--- config.mk ---
export PLATFORM = ihp-sg13g2
export DESIGN_NAME = seg7_scan_dev
export DESIGN_NICKNAME = d
export VERILOG_FILES = /design/src/rtl/seg7_scan_dev.sv
export SDC_FILE = /design/constraint.sdc
export NUM_CORES = 1
export LEC_CHECK = 0
export CAP_MARGIN = 20
export CORE_ASPECT_RATIO = 0.9
export CORE_UTILIZATION = 35
export DETAILED_ROUTE_END_ITERATION = 6
export DONT_BUFFER_PORTS = 1
export SYNTH_ARGS = -nofsm -noshare
export SYNTH_HDL_FRONTEND = slang
export SYNTH_SLANG_ARGS = --single-unit
--- constraint.sdc ---
create_clock -name clk -period 3 [get_ports clk]
set_input_delay 0 -clock clk [delete_from_list [all_inputs] [get_ports clk]]
set_output_delay 0 -clock clk [all_outputs]
set_load 0.05 [all_outputs]
--- src/rtl/seg7_scan_dev.sv ---
// rtl/seg7_scan_dev.sv - multiplexed 7-segment scanner with hex/raw modes, dp and blink masks
module seg7_scan_dev #(
    parameter int DIGITS       = 4,
    parameter int SCAN_DIV     = 50000,
    parameter int BLINK_FRAMES = 64
) (
    input  logic              clk,
    input  logic              rst,
    input  logic              wr_en,
    input  logic [1:0]        addr,
    input  logic [31:0]       wr_data,
    output logic [31:0]       rd_data,
    output logic [7:0]        SEGMENT,
    output logic [DIGITS-1:0] AN_SEL
);

    localparam int PW = $clog2(SCAN_DIV);
    localparam int IW = (DIGITS > 1) ? $clog2(DIGITS) : 1;
    localparam int FW = 10;

    localparam logic [PW-1:0] PRE_LAST = PW'(SCAN_DIV - 1);
    localparam logic [IW-1:0] IDX_LAST = IW'(DIGITS - 1);
    localparam logic [FW-1:0] FRM_LAST = FW'(BLINK_FRAMES - 1);
    // Mask bits for digits that do not exist are never stored, so they read 0.
    localparam logic [7:0]    DIG_MASK = 8'((1 << DIGITS) - 1);

    // Scan timing state
    logic [PW-1:0] pre_q, pre_d;
    logic [IW-1:0] idx_q, idx_d;
    logic [FW-1:0] frm_q, frm_d;
    logic          blink_q, blink_d;

    // Register file
    logic [31:0] hex_q, hex_d;
    logic        mode_q, mode_d;
    logic [7:0]  dp_q, dp_d;
    logic [7:0]  bm_q, bm_d;
    logic [31:0] raw_lo_q, raw_lo_d;
    logic [31:0] raw_hi_q, raw_hi_d;

    // Output registers
    logic [7:0]        seg_q, seg_d;
    logic [DIGITS-1:0] an_q, an_d;

    // Digit-dependent selection helpers
    logic [2:0]  idx_w;
    logic [3:0]  nib;
    logic [63:0] raw_all;
    logic [7:0]  raw_b;

    // Active-low {g,f,e,d,c,b,a} pattern for one hex nibble.
    function automatic logic [6:0] hex7(input logic [3:0] n);
        case (n)
            4'h0:    hex7 = 7'h40;
            4'h1:    hex7 = 7'h79;
            4'h2:    hex7 = 7'h24;
            4'h3:    hex7 = 7'h30;
            4'h4:    hex7 = 7'h19;
            4'h5:    hex7 = 7'h12;
            4'h6:    hex7 = 7'h02;
            4'h7:    hex7 = 7'h78;
            4'h8:    hex7 = 7'h00;
            4'h9:    hex7 = 7'h10;
            4'hA:    hex7 = 7'h08;
            4'hB:    hex7 = 7'h03;
            4'hC:    hex7 = 7'h46;
            4'hD:    hex7 = 7'h21;
            4'hE:    hex7 = 7'h06;
            default: hex7 = 7'h0E;
        endcase
    endfunction

    // Prescaler -> digit index -> frame counter -> blink phase cascade.
    always_comb begin
        pre_d   = pre_q;
        idx_d   = idx_q;
        frm_d   = frm_q;
        blink_d = blink_q;
        if (pre_q == PRE_LAST) begin
            pre_d = '0;
            if (idx_q == IDX_LAST) begin
                // Index wrapping to 0 ends a frame (every wrap when DIGITS=1).
                idx_d = '0;
                if (frm_q == FRM_LAST) begin
                    frm_d   = '0;
                    blink_d = ~blink_q;
                end else begin
                    frm_d = frm_q + 1'b1;
                end
            end else begin
                idx_d = idx_q + 1'b1;
            end
        end else begin
            pre_d = pre_q + 1'b1;
        end
    end

    // Register writes; CTRL writes only touch mode/masks, never scan state.
    always_comb begin
        hex_d    = hex_q;
        mode_d   = mode_q;
        dp_d     = dp_q;
        bm_d     = bm_q;
        raw_lo_d = raw_lo_q;
        raw_hi_d = raw_hi_q;
        if (wr_en) begin
            case (addr)
                2'd0: hex_d = wr_data;
                2'd1: begin
                    mode_d = wr_data[0];
                    dp_d   = wr_data[15:8] & DIG_MASK;
                    bm_d   = wr_data[23:16] & DIG_MASK;
                end
                2'd2: raw_lo_d = wr_data;
                default: raw_hi_d = wr_data;
            endcase
        end
    end

    // Combinational register readback.
    always_comb begin
        case (addr)
            2'd0:    rd_data = hex_q;
            2'd1:    rd_data = {8'h00, bm_q, dp_q, 7'h00, mode_q};
            2'd2:    rd_data = raw_lo_q;
            default: rd_data = raw_hi_q;
        endcase
    end

    // Next segment/anode pattern from the current index and registers.
    always_comb begin
        idx_w   = 3'(idx_q);
        nib     = hex_q[{idx_w, 2'b00} +: 4];
        raw_all = {raw_hi_q, raw_lo_q};
        raw_b   = raw_all[{idx_w, 3'b000} +: 8];
        if (mode_q) begin
            seg_d = raw_b;
        end else begin
            seg_d = {~dp_q[idx_w], hex7(nib)};
        end
        an_d = '1;
        if (!(blink_q && bm_q[idx_w])) begin
            an_d[idx_q] = 1'b0;
        end
    end

    // State and output registers; reset blanks the display immediately.
    always_ff @(posedge clk or posedge rst) begin
        if (rst) begin
            pre_q    <= '0;
            idx_q    <= '0;
            frm_q    <= '0;
            blink_q  <= 1'b0;
            hex_q    <= '0;
            mode_q   <= 1'b0;
            dp_q     <= '0;
            bm_q     <= '0;
            raw_lo_q <= '0;
            raw_hi_q <= '0;
            seg_q    <= 8'hFF;
            an_q     <= '1;
        end else begin
            pre_q    <= pre_d;
            idx_q    <= idx_d;
            frm_q    <= frm_d;
            blink_q  <= blink_d;
            hex_q    <= hex_d;
            mode_q   <= mode_d;
            dp_q     <= dp_d;
            bm_q     <= bm_d;
            raw_lo_q <= raw_lo_d;
            raw_hi_q <= raw_hi_d;
            seg_q    <= seg_d;
            an_q     <= an_d;
        end
    end

    assign SEGMENT = seg_q;
    assign AN_SEL  = an_q;

endmodule

; Word-level counts from Yosys, hierarchy flattened
; Memories as Yosys holds them, arrays and structs flattened.
; Cells that the tools add are included.
; W data, S select, Z words.
[classes]
bitwise = 4
muxes = 12
eq_ne = 5
n_reduce_logical = 10
n_addsub = 3
shift = 2
order_cmp = 3
[ops]
columns = op, count
row1 = $pmux W32 S3, 1
row2 = $shiftx A64 B6 Y8, 1
row3 = $shiftx A32 B5 Y4, 1
row4 = $add A16 B1 Y16 const B, 1
row5 = $eq A16 B16 Y1 const B, 1
row6 = $mux W16, 1
row7 = $add A10 B1 Y10 const B, 1
row8 = $eq A10 B6 Y1 const B, 1
row9 = $mux W10, 1
row10 = $reduce_and A2 Y1, 5
row11 = $mux W8, 1
row12 = $bmux W1 S2, 2
row13 = $eq A2 B2 Y1 const B, 2
row14 = $lt A2 B4 Y1 const B, 1
row15 = $mux W4, 1
row16 = $not A4 Y4, 1
row17 = $lt A2 B3 Y1 const B, 1
row18 = $mux W1, 3
row19 = $not A1 Y1, 3
row20 = $reduce_and A3 Y1, 1
row21 = $reduce_or A3 Y1, 1
row22 = $add A2 B1 Y2 const B, 1
row23 = $demux W1 S2, 1
row24 = $eq A2 B1 Y1 const B, 1
row25 = other kinds (4), 5
[totals]
inputBits = 37
output_inout_bits = 44
mem_count = 1
regBits = 146
elab_cells = 52
rom_bits = 112
[mem_list]
columns = name, words, word_bits, read_ports, rd_ports_with_merged_regs, wr, line
row1 = (name not given), 16, 7, 1, 0, 0, 53  ; case (n)

; Depth between registers and ports, before layout
; Gate-level depths: netlist (run 1).
[depth]
word_depth = 6
depth_mapped = 7
depth_no_buf = 5

; Worst setup path before layout (run 1)
; No wires, ideal clock.
[synth_path]
kind = register -> register
startpoint = register idx_q[0]
endpoint = register seg_q[1], in the netlist SEGMENT[1]
stages_incl_launch_ff = 8
arrival_ns = 1.067
path_slack_ns = 1.814
t_required_ns = 2.881
path_buffers = 2
path_cell_list = dfrbpq_1 -> buf_8 -> mux4_1 -> buf_4 -> nor2_1 -> xnor2_1 -> a22oi_1 -> a21o_1
[synth_via]
elab_chain_cells = 3
word_cells_on_any_way = 4
classes_between = 2 x shift / 1 x mux / 1 x memory
[synth_rtl]
columns = item, line
row1 = "start, declared", 29  ; logic [IW-1:0] idx_q, idx_d;
row2 = "start signal, assigned", 164  ; idx_q <= idx_d;
row3 = $shiftx A32 B5 Y4, 133  ; nib = hex_q[{idx_w, 2'b00} +: 4];
row4 = $mem_v2 Z16 W7, -
row5 = $mux W8 (*), 136  ; if (mode_q) begin
row6 = "end signal, assigned", 173  ; seg_q <= seg_d;
row7 = "end, declared", 42  ; logic [7:0] seg_q, seg_d;
; Mark *: on every way between the ends. The rest lies on a longest branch, timed or not.
; A chain may end at the register's enable or synchronous reset.

; Worst setup path in the final report (run 1)
; Ends and elaborated chain as after synthesis.

==> metrics.md, run 1 <==
| Metric | Value |
|---|---|
| Status | `complete, but fails checks` |
| Violated checks | `hold timing, fanout limit` |
| Post-synth top area cell | `dfrbpq_1` |
| Clock Tree Buf Depth | `3` |
| First-pass GRT wire length | `roughly 36000 um` |
| DIE WIDTH | `235 um` |
| Worst Min Path Start | `addr[1]` |
| Core Region | `between 30000 and 40000 um2` |
| Sequential share of power | `0.513` |
| Worst-Skew Late Latency | `between 0.3 and 0.4 ns` |
| Int Pwr | `4.86 mW` |
| Cell mode on critical path | `buf_1` |
| Crit path max fanout | `8` |
| Fraction of layout cells with a size suffix above 1 | `0.0792` |
| Ant diodes | `0` |
| CTS Buf Count | `49` |
| P per Cell Area | `410 nW/um2` |
| Worst hold path type | `input pin to flip-flop` |
| Yosys reg bits | `about 150` |
| Highest clock rate | `0.616 GHz` |
| Period minus WS final | `1.62 ns` |
| Antenna-violating nets left | `0` |
| Final instance area | `14800 um2` |
| Leak | `1410 nW` |
| RSZ-0062 raised after global routing | `false` |
| Metal2 WL | `12300 um` |
| R2r startpoint | `idx_q[0]$_DFFE_PP0P_` |
| Number of global-route vias before repair | `just under 5000` |
| Sequential-to-total area share from yosys stat | `0.569` |
| Metal4 WL | `roughly 660 um` |
| Gate power share | `0.111` |
| Die Ht | `215 um` |
| Sw Share | `0.198` |
| Via count | `4498` |
| Crit path DAT | `~1.9 ns` |
| Final nets | `694` |
| Setup TNS | `0 ns` |
| Maxcap violations | `0` |
| Top area cells in the synthesized netlist | `dfrbpq_1 57%, mux2_1 15%, mux4_1 6.7%` |
| WS Path Type | `flip-flop to flip-flop` |
| Mean post-synth cell area | `22.6 um2` |
| Crit path cell chain | `buf_1 -> mux4_1 -> buf_1 -> nor2_1 -> xnor2_1 -> a22oi_1 -> a21o_1` |
| Die area | `50500 um2` |
| Total Wirelength | `roughly 24000 um` |
| TritonRoute pass-1 iters | `4` |
| Starting Density | `0.355` |
| Area share of the largest cell type after synthesis | `0.569` |
| Peak VDD IR | `0.00348 V` |
| Clock Skew | `approximately 0.0051 ns` |
| Worst Reg-to-Reg Cells | `7` |
| DP Area | `roughly 13000 um2` |
| Syn Inst Count | `~560` |
| Clock network power share | `0.375` |
| Clock sinks | `146` |
| Clock root cell | `buf_8` |
| Drt drc | `0` |
| Final Hold Fails | `4` |
| Final core occ | `0.418` |
| Psw | `about 1.2 mW` |
| Initial antenna violation count | `0` |
| Non-filler cells, final | `669` |
| Max-fanout violation count | `1` |
| Period Utilization, post-route | `0.541` |
| DRT iter0 DRCs | `208` |
| Top FF cell, synth | `dfrbpq_1` |
| CTS tree | `done` |
| Worst path slowest cell | `mux4_1` |
| Largest net degree at the start of global routing | `60` |
| Worst setup EP type | `flip-flop` |
| Hpwl dp | `17500 um` |
| Synth Warn # | `1` |
| Startpoint Class | `flip-flop` |
| Post-CTS sizing | `0` |
| Max layer used | `Metal4` |
| Synth Net Count | `594` |
| Mapped Area | `12600 um2` |
| Slew HR | `0.764` |
| Total grt overflow | `0` |
| Total GRT Usage | `0.0627` |
| Top Ports | `about 80` |
| Worst-path clk slew | `0.03 ns` |
| CP max stage delay | `0.34 ns` |
| Placed Cells | `568` |
| Area grow syn2layout | `17.5%` |
| Tapcell Cnt | `0` |
| Final Wtd Congestion | `0.504` |
| CP required | `3.25 ns` |
| Final Power | `slightly above 6 mW` |
| Final setup viols | `0` |
| Wire per inst | `35.3 um` |
| Hold Crit Depth | `2` |
| Hold_ws | `-0.0166 ns` |
| Final Max Slew Viols | `0` |
| Via/cell ratio | `6.72` |
| H-tree depth | `5` |
| Row cnt | `47` |
| Unique masters post-synth | `31` |
| Metal3 wire length | `10600 um` |
| IO buf count | `0` |
| CP Launch Point | `idx_q[0]$_DFFE_PP0P_` |
| Slew @ Worst Pin | `about 0.59 ns` |
-- final timing paths --
path | endpoint | slack [ns]
worst min register to register | frm_q[5]$_DFFE_PP0P_ | 0.28
min in group asynchronous | frm_q[7]$_DFFE_PP0P_ | 0.35
max in group asynchronous | SEGMENT[7]$_DFF_PP1_ | 1.70
worst max-delay path | SEGMENT[1]$_DFF_PP1_ | 1.38
worst min-delay path | raw_lo_q[28]$_DFFE_PP0P_ | -0.02
worst max register to register | SEGMENT[1]$_DFF_PP1_ | 1.38
-- cell families (layout without fill, tap and decap cells) --
| kind of cell | count (synthesis) | in the layout | synth area share |
|---|---|---|---|
| buf+inv | 62 | 174 | 0.0385 |
| flops | 146 | 146 | 0.569 |
| xor+xnor | 27 | 27 | 0.0312 |
| compound gates | 69 | 69 | 0.0509 |
| simple gates | 124 | 124 | 0.0899 |
| mux | 129 | 129 | 0.221 |
-- power groups by stage --
stage / Combinational, mW / Sequential [mW] / Clock (mW)
6_report: 0.676 / 3.11 / 2.28
5_1_grt: 0.730 / 3.14 / 2.39
4_1_cts: 0.687 / 3.12 / 2.29
3_5_place_dp: 0.638 / 3.14 / 0
3_3_place_gp: 0.621 / 3.13 / 0
2_1_floorplan: 0.559 / 3.09 / 0
-- synth_stat cells (5+ instances only) --
library cell  instances
mux2_1              107
and2_1                6
buf_1                25
o21ai_1              32
nor2_1                9
dfrbpq_1            146
inv_1                23
nand4_1               8
nor3_1                7
xor2_1                5
buf_2                 8
mux4_1               22
a21oi_1              33
nand3_1               7
xnor2_1              22
nand2_1              40
nand2b_1              8
nor2b_1              24
-- state kept, by name (all words and copies together) (netlist names), 2 cells and up --
name / count
AN_SEL: 4
SEGMENT: 8
bm_q: 4
dp_q: 4
frm_q: 10
hex_q: 32
idx_q: 2
pre_q: 16
raw_hi_q: 32
raw_lo_q: 32
-- through the flow --
step                      setup WS, ns  hold slack (ns)
after global routing              1.27           0.0353
after detailed placement          1.37            0.132
final                             1.38          -0.0166
after global placement            1.52            0.131
after CTS                         1.37           0.0220
after floorplan                  0.303            0.129
-- layout make-up --
type,count,area [um2]
clock buffers,49,1500
clock inverters,14,76.2
fillers,2015,20600
inverters,23,125
multi-input cells,349,4940
flip-flops and latches,146,7150
repair buffers,88,983
-- cells in the final DEF (no fill, tap or decap), types with 8 or more instances in the layout --
master           n
dfrbpq_1       146
mux2_1         107
buf_1           50
nand2_1         40
dlygate4sd3_1   38
inv_1           37
a21oi_1         33
buf_8           33
o21ai_1         32
nor2b_1         24
mux4_1          22
xnor2_1         22
buf_16          16
nor2_1           9
nand2b_1         8
nand4_1          8
-- what timing repair did --
| action | CTS | global route |
|---|---|---|
| hold buffers | 38 | 0 |
| endpoints found under the hold margin | 107 | 0 |
| setup buffers | 0 | 0 |
-- critical path, delay by kind of cell, from the launching register on --
| kind | cells | cell delay [ns] |
|---|---|---|
| compound gates | 2 | 0.23 |
| xor+xnor | 1 | 0.14 |
| simple gates | 1 | 0.19 |
| flops | 1 | 0.17 |
| buf+inv | 2 | 0.43 |
| mux | 1 | 0.34 |
-- routing by layer --
| layer | vias up | GRT usage |
|---|---|---|
| Metal3 | 82 | 0.101 |
| Metal1 | 2309 | - |
| Metal2 | 2107 | 0.154 |
| Metal4 | 0 | 0.00148 |
| Metal5 | - | 0 |
No activity file was read; power rests on OpenSTA's default activity.
==> run 2, diff against run 1 <==
==> constraint.sdc (replaced) <==
create_clock -name clk -period 1.5 [get_ports clk]
set_input_delay 0 -clock clk [delete_from_list [all_inputs] [get_ports clk]]
set_output_delay 0 -clock clk [all_outputs]
set_load 0.05 [all_outputs]
==> metrics.md, run 2 (same netlist as run 1, synthesis figures left out) <==
| Metric | Value |
|---|---|
| Total grt overflow | `0 (unchanged)` |
| Largest regs | `hex_q (32), raw_hi_q (32), raw_lo_q (32)` |
| Leak | `1400 nW (-0.72%)` |
| CP required | `1.75 ns (-1.50 ns)` |
| Fraction of layout cells with a size suffix above 1 | `0.0896 (+0.0104)` |
| Metal4 WL | `310 um (-53%)` |
| Die Ht | `215 um (unchanged)` |
| Max-fanout violation count | `1 (unchanged)` |
| IO buf count | `0 (unchanged)` |
| Number of global-route vias before repair | `4963 (+1.8%)` |
| TritonRoute pass-1 iters | `4 (unchanged)` |
| Period Utilization, post-route | `0.909 (+0.368)` |
| Setup repair bufs after CTS | `0 (unchanged)` |
| H-tree depth | `5 (unchanged)` |
| Violated checks | `fanout limit` |
| P per Cell Area | `812 nW/um2 (+98%)` |
| Die area | `50500 um2 (unchanged)` |
| Placed Cells | `591 (+4.0%)` |
| Via count | `4627 (+2.9%)` |
| Flop2flop setup slack | `0.14 ns (-1.24 ns)` |
| Total GRT Usage | `0.0639 (+0.00115)` |
| Setup TNS | `0 ns (unchanged)` |
| Final setup viols | `0 (unchanged)` |
| Crit path max fanout | `7 (-1)` |
| Status | `complete, but fails checks` |
| CTS Buf Count | `49 (unchanged)` |
| Worst-path clk slew | `0.03 ns (about the same)` |
| Clock sinks | `146 (unchanged)` |
| Commonest non-fill, non-tap cell in the layout | `dfrbpq_1` |
| Final nets | `717 (+3.3%)` |
| WS Path Type | `flip-flop to flip-flop` |
| Row cnt | `47 (unchanged)` |
| Startpoint Class | `flip-flop` |
| Clock Tree Buf Depth | `3 (unchanged)` |
| Clock root cell | `buf_8` |
| Final Wtd Congestion | `0.505 (+0.24%)` |
| Worst-Skew Late Latency | `0.37 ns (about the same)` |
| Wire per inst | `34.5 um (-2.0%)` |
| Core Region | `35400 um2 (unchanged)` |
| Worst setup EP type | `flip-flop` |
| Hpwl dp | `17600 um (+0.63%)` |
| Final Max Slew Viols | `0 (unchanged)` |
| Slew @ Worst Pin | `0.569 ns (-0.0225 ns)` |
| DRT iter0 DRCs | `191 (-8.2%)` |
| Drt drc | `0 (unchanged)` |
| Slew HR | `0.773 (+0.00898)` |
| Final Power | `12.2 mW (+100%)` |
| Non-filler cells, final | `692 (+3.4%)` |
| Clock Skew | `0.00591 ns (+0.000770 ns)` |
| Period minus WS final | `1.36 ns (-0.259 ns)` |
| Final Hold Fails | `0 (-4)` |
| First-pass GRT wire length | `36500 um (+1.6%)` |
| Antenna-violating nets left | `0 (unchanged)` |
| Peak VDD IR | `0.00612 V (+76%)` |
| RSZ-0062 raised after global routing | `false` |
| DIE WIDTH | `235 um (unchanged)` |
| Area grow syn2layout | `19.3%` |
| Worst hold path type | `input pin to flip-flop` |
| Most frequent cells in the layout | `146 x dfrbpq_1, 107 x mux2_1, 65 x buf_1` |
| Metal2 WL | `12500 um (+1.7%)` |
| Starting Density | `0.355 (unchanged)` |
| Total Wirelength | `23900 um (+1.3%)` |
| Highest clock rate | `0.734 GHz (+19%)` |
| CTS tree | `done` |
| Tapcell Cnt | `0 (unchanged)` |
| Initial antenna violation count | `0 (unchanged)` |
| Largest net degree at the start of global routing | `60 (unchanged)` |
| Final core occ | `0.424 (+0.00620)` |
| Via/cell ratio | `6.69 (-0.55%)` |
| Maxcap violations | `0 (unchanged)` |
| Top Ports | `81 (unchanged)` |
| Ant diodes | `0 (unchanged)` |
| Post-CTS sizing | `0 (unchanged)` |
| Metal3 wire length | `11100 um (+4.2%)` |
| Crit path DAT | `1.61 ns (-0.26 ns)` |
run 2: cell types whose count changed in the layout (fill, tap and decap cells not counted), sizes merged:
cell / before / now
buf: 99 / 122
run 2: critical path, stage by stage, from the launching register on:
cell and delay (ns):
dfrbpq_1 0.21, and4_1 0.26, nand4_1 0.36, nor4_2 0.23, xnor2_1 0.13, nor2_1 0.05
run 2: cell type report:
class | instances | area, um2
Inverter | 23 | 127
Fill cell | 2003 | 20400
Multi-Input combinational cell | 349 | 4940
Sequential cell | 146 | 7150
Timing Repair Buffer | 111 | 1200
Clock inverter | 14 | 76.2
Clock buffer | 49 | 1500
run 2: per-stage QoR:
stage / worst slack [ns] / instance area [um2] / hold WS, ns
3_5_place_dp: 0.141 / 12800 / 0.132
5_1_grt: 0.00894 / 15000 / 0.0364
6_report: 0.137 / 15000 / 0.00875
3_3_place_gp: 0.231 / 12800 / 0.131
4_1_cts: 0.142 / 15000 / 0.0191
2_1_floorplan: 0.0212 / 12600 / 0.129
run 2: path summary, 6_finish.rpt:
kind / cells after the start / endpoint / start
setup / recovery: 5 / pre_q[14]$_DFF_PP0_ / pre_q[1]$_DFF_PP0_
hold / removal: 2 / raw_lo_q[1]$_DFFE_PP0P_ / addr[1]
setup reg to reg: 5 / pre_q[14]$_DFF_PP0_ / pre_q[1]$_DFF_PP0_
hold reg to reg: 1 / frm_q[9]$_DFFE_PP0P_ / frm_q[9]$_DFFE_PP0P_
max in group asynchronous: 5 / raw_hi_q[23]$_DFFE_PP0P_ / rst
min in group asynchronous: 3 / raw_hi_q[31]$_DFFE_PP0P_ / rst
run 2: layer usage:
metal / GRT usage / part of all wire / vias to the layer above
Metal3: 0.105 / 0.46 / 58
Metal2: 0.155 / 0.52 / 2194
Metal4: 0.000786 / 0.013 / 4
Metal1: - / - / 2371
Metal5: 0 / 0.00067 / -
run 2: report_power, final:
group | internal, mW | switching, mW | total [mW]
Clock | 3.19 | 1.39 | 4.58
Combinational | 0.594 | 0.775 | 1.37
Sequential | 5.96 | 0.271 | 6.23
run 2: what timing repair did:
item | 4_1_cts | 5_1_grt
hold endpoints to repair | 110 | 0
endpoints found under the setup margin | 0 | 0
hold buffers | 38 | 0
==> run 3, diff against run 2 <==
--- a/config.mk
+++ b/config.mk
@@ -7,7 +7,7 @@
 export LEC_CHECK = 0
 export CAP_MARGIN = 20
 export CORE_ASPECT_RATIO = 0.9
-export CORE_UTILIZATION = 35
+export CORE_UTILIZATION = 25
 export DETAILED_ROUTE_END_ITERATION = 6
 export DONT_BUFFER_PORTS = 1
 export SYNTH_ARGS = -nofsm -noshare
==> constraint.sdc (replaced) <==
create_clock -name clk -period 1.7 [get_ports clk]
set_input_delay 0 -clock clk [delete_from_list [all_inputs] [get_ports clk]]
set_output_delay 0 -clock clk [all_outputs]
set_load 0.1 [all_outputs]
==> metrics.md, run 3 (same netlist as run 1, synthesis figures left out) <==
| Metric | Value |
|---|---|
| Tapcell Cnt | `0 (unchanged)` |
| Fraction of layout cells with a size suffix above 1 | `0.108 (+0.0183)` |
| CTS tree | `done` |
| Initial antenna violation count | `0 (unchanged)` |
| Worst hold path type | `input pin to asynchronous set/reset pin` |
| Core Region | `49100 um2 (+39%)` |
| Peak VDD IR | `0.0121 V (+97%)` |
| Clock sinks | `146 (unchanged)` |
| Slew HR | `0.809 (+0.0360)` |
| Gate power share | `0.142 (+0.030)` |
| Final Wtd Congestion | `0.487 (-3.6%)` |
| Total Wirelength | `25100 um (+4.9%)` |
| Crit path DAT | `1.58 ns (-0.03 ns)` |
| Filler cells | `3130 (+56%)` |
| CP Launch Point | `idx_q[0]$_DFFE_PP0P_` |
| Psw | `2.50 mW (+2.3%)` |
| WS Path Type | `flip-flop to flip-flop` |
| Total grt overflow | `0 (unchanged)` |
| Wire per inst | `36.1 um (+4.5%)` |
| Antenna-violating nets left | `0 (unchanged)` |
| Ant diodes | `0 (unchanged)` |
| Via/cell ratio | `6.50 (-2.7%)` |
| Most frequent cells in the layout | `146 x dfrbpq_1, 107 x mux2_1, 56 x buf_1` |
| Crit path max fanout | `8 (+1)` |
| CTS Buf Count | `49 (unchanged)` |
| Flop2flop setup slack | `0.36 ns (+0.22 ns)` |
| Via count | `4520 (-2.3%)` |
| Setup TNS | `0 ns (unchanged)` |
| Leak | `2240 nW (+60%)` |
| Clock Skew | `0.00666 ns (+0.000752 ns)` |
| Starting Density | `0.256 (-0.0992)` |
| Worst-Skew Late Latency | `0.37 ns (about the same)` |
| Die Ht | `248 um (+15%)` |
| First-pass GRT wire length | `37600 um (+3.1%)` |
| Post-CTS sizing | `0 (unchanged)` |
| Largest regs | `hex_q (32), raw_hi_q (32), raw_lo_q (32)` |
| Clock network power share | `0.363 (-0.013)` |
| P per Cell Area | `740 nW/um2 (-8.8%)` |
| Status | `complete, but fails checks` |
| Final instance area | `15000 um2 (unchanged)` |
| Max-fanout violation count | `1 (unchanged)` |
| Commonest non-fill, non-tap cell in the layout | `dfrbpq_1` |
| Clock Tree Buf Depth | `3 (unchanged)` |
| Drt drc | `0 (unchanged)` |
| DRT iter0 DRCs | `204 (+6.8%)` |
| Footprint of the multi-input gates | `4940 um2 (unchanged)` |
| RSZ-0062 raised after global routing | `false` |
| Final nets | `720 (+0.42%)` |
| Number of global-route vias before repair | `4987 (+0.48%)` |
| Register Area | `7150 um2 (unchanged)` |
| Worst setup EP type | `flip-flop` |
| Largest net degree at the start of global routing | `60 (unchanged)` |
| Area grow syn2layout | `19.3% (unchanged)` |
| Setup repair bufs after CTS | `0 (unchanged)` |
| Row cnt | `55 (+17%)` |
| Total GRT Usage | `0.0499 (-0.0140)` |
| Final Hold Fails | `0 (unchanged)` |
| H-tree depth | `5 (unchanged)` |
| TritonRoute pass-1 iters | `4 (unchanged)` |
| Worst-path clk slew | `0.03 ns (about the same)` |
| CP required | `1.94 ns (+0.19 ns)` |
| Clock root cell | `buf_8` |
| DP Area | `12800 um2 (+0.13%)` |
| IO buf count | `0 (unchanged)` |
| Sw Share | `0.225 (+0.0245)` |
| Startpoint Class | `flip-flop` |
| Slew @ Worst Pin | `0.479 ns (-0.0902 ns)` |
| Final core occ | `0.306 (-0.118)` |
| DIE WIDTH | `271 um (+16%)` |
| Period minus WS final | `1.34 ns (-0.0196 ns)` |
| Hold_buf cts | `37 (-2.6%)` |
| Period Utilization, post-route | `0.790 (-0.118)` |
| Int Pwr | `8.61 mW (-12%)` |
| Violated checks | `fanout limit` |
| Top Ports | `81 (unchanged)` |
| Maxcap violations | `0 (unchanged)` |
| R2r startpoint | `idx_q[0]$_DFFE_PP0P_` |
| Die area | `67300 um2 (+33%)` |
| Sequential share of power | `0.495 (-0.016)` |
| Final setup viols | `0 (unchanged)` |
| Hpwl dp | `18600 um (+6.0%)` |
| Highest clock rate | `0.744 GHz (+1.5%)` |
| Final Max Slew Viols | `0 (unchanged)` |
-- run 3: metrics by stage --
stage	hold slack [ns]	setup WS (ns)	cells	total power [mW]
6_report	0.0287	0.356	695	11.1
5_1_grt	0.0345	0.263	695	11.5
4_1_cts	0.0267	0.351	695	11.2
3_5_place_dp	0.132	0.383	595	7.05
3_3_place_gp	0.133	0.379	595	7.04
2_1_floorplan	0.129	0.221	557	6.76
-- run 3: worst paths after layout --
kind                                       endpoint  cells after the start
min in group clk           raw_hi_q[22]$_DFFE_PP0P_                      2
max reg2reg                    SEGMENT[6]$_DFF_PP1_                      6
min reg2reg                    frm_q[4]$_DFFE_PP0P_                      1
min                            frm_q[1]$_DFFE_PP0P_                      2
max                            SEGMENT[6]$_DFF_PP1_                      6
max in group asynchronous     hex_q[23]$_DFFE_PP0P_                      4
-- run 3: per-layer routing --
layer | global-route usage | routed length [um] | up-vias
Metal5 | 0 | 0 | -
Metal4 | 0 | 150 | 0
Metal3 | 0.0860 | 11800 | 34
Metal2 | 0.116 | 13100 | 2127
Metal1 | - | - | 2359
-- run 3: power by group through the flow --
stage	combinational, mW	clock, mW	sequential [mW]
after global placement	1.51	0	5.53
after floorplan	1.33	0	5.43
after detailed placement	1.52	0	5.53
after CTS	1.60	4.06	5.50
final	1.58	4.04	5.49
after global routing	1.68	4.24	5.54
-- run 3: cell type report --
type,instances,share of cell area
Inverter,23,0.00847
Clock buffer,49,0.100
Multi-Input combinational cell,349,0.329
Sequential cell,146,0.477
Clock inverter,14,0.00508
Timing Repair Buffer,114,0.0801
-- run 3: critical path, cell delays in order (launching register included) --
cell	delay, ns
dfrbpq_1	0.34
mux4_1	0.31
buf_1	0.14
nand2b_1	0.15
mux2_1	0.14
a21oi_1	0.08
a21oi_1	0.04
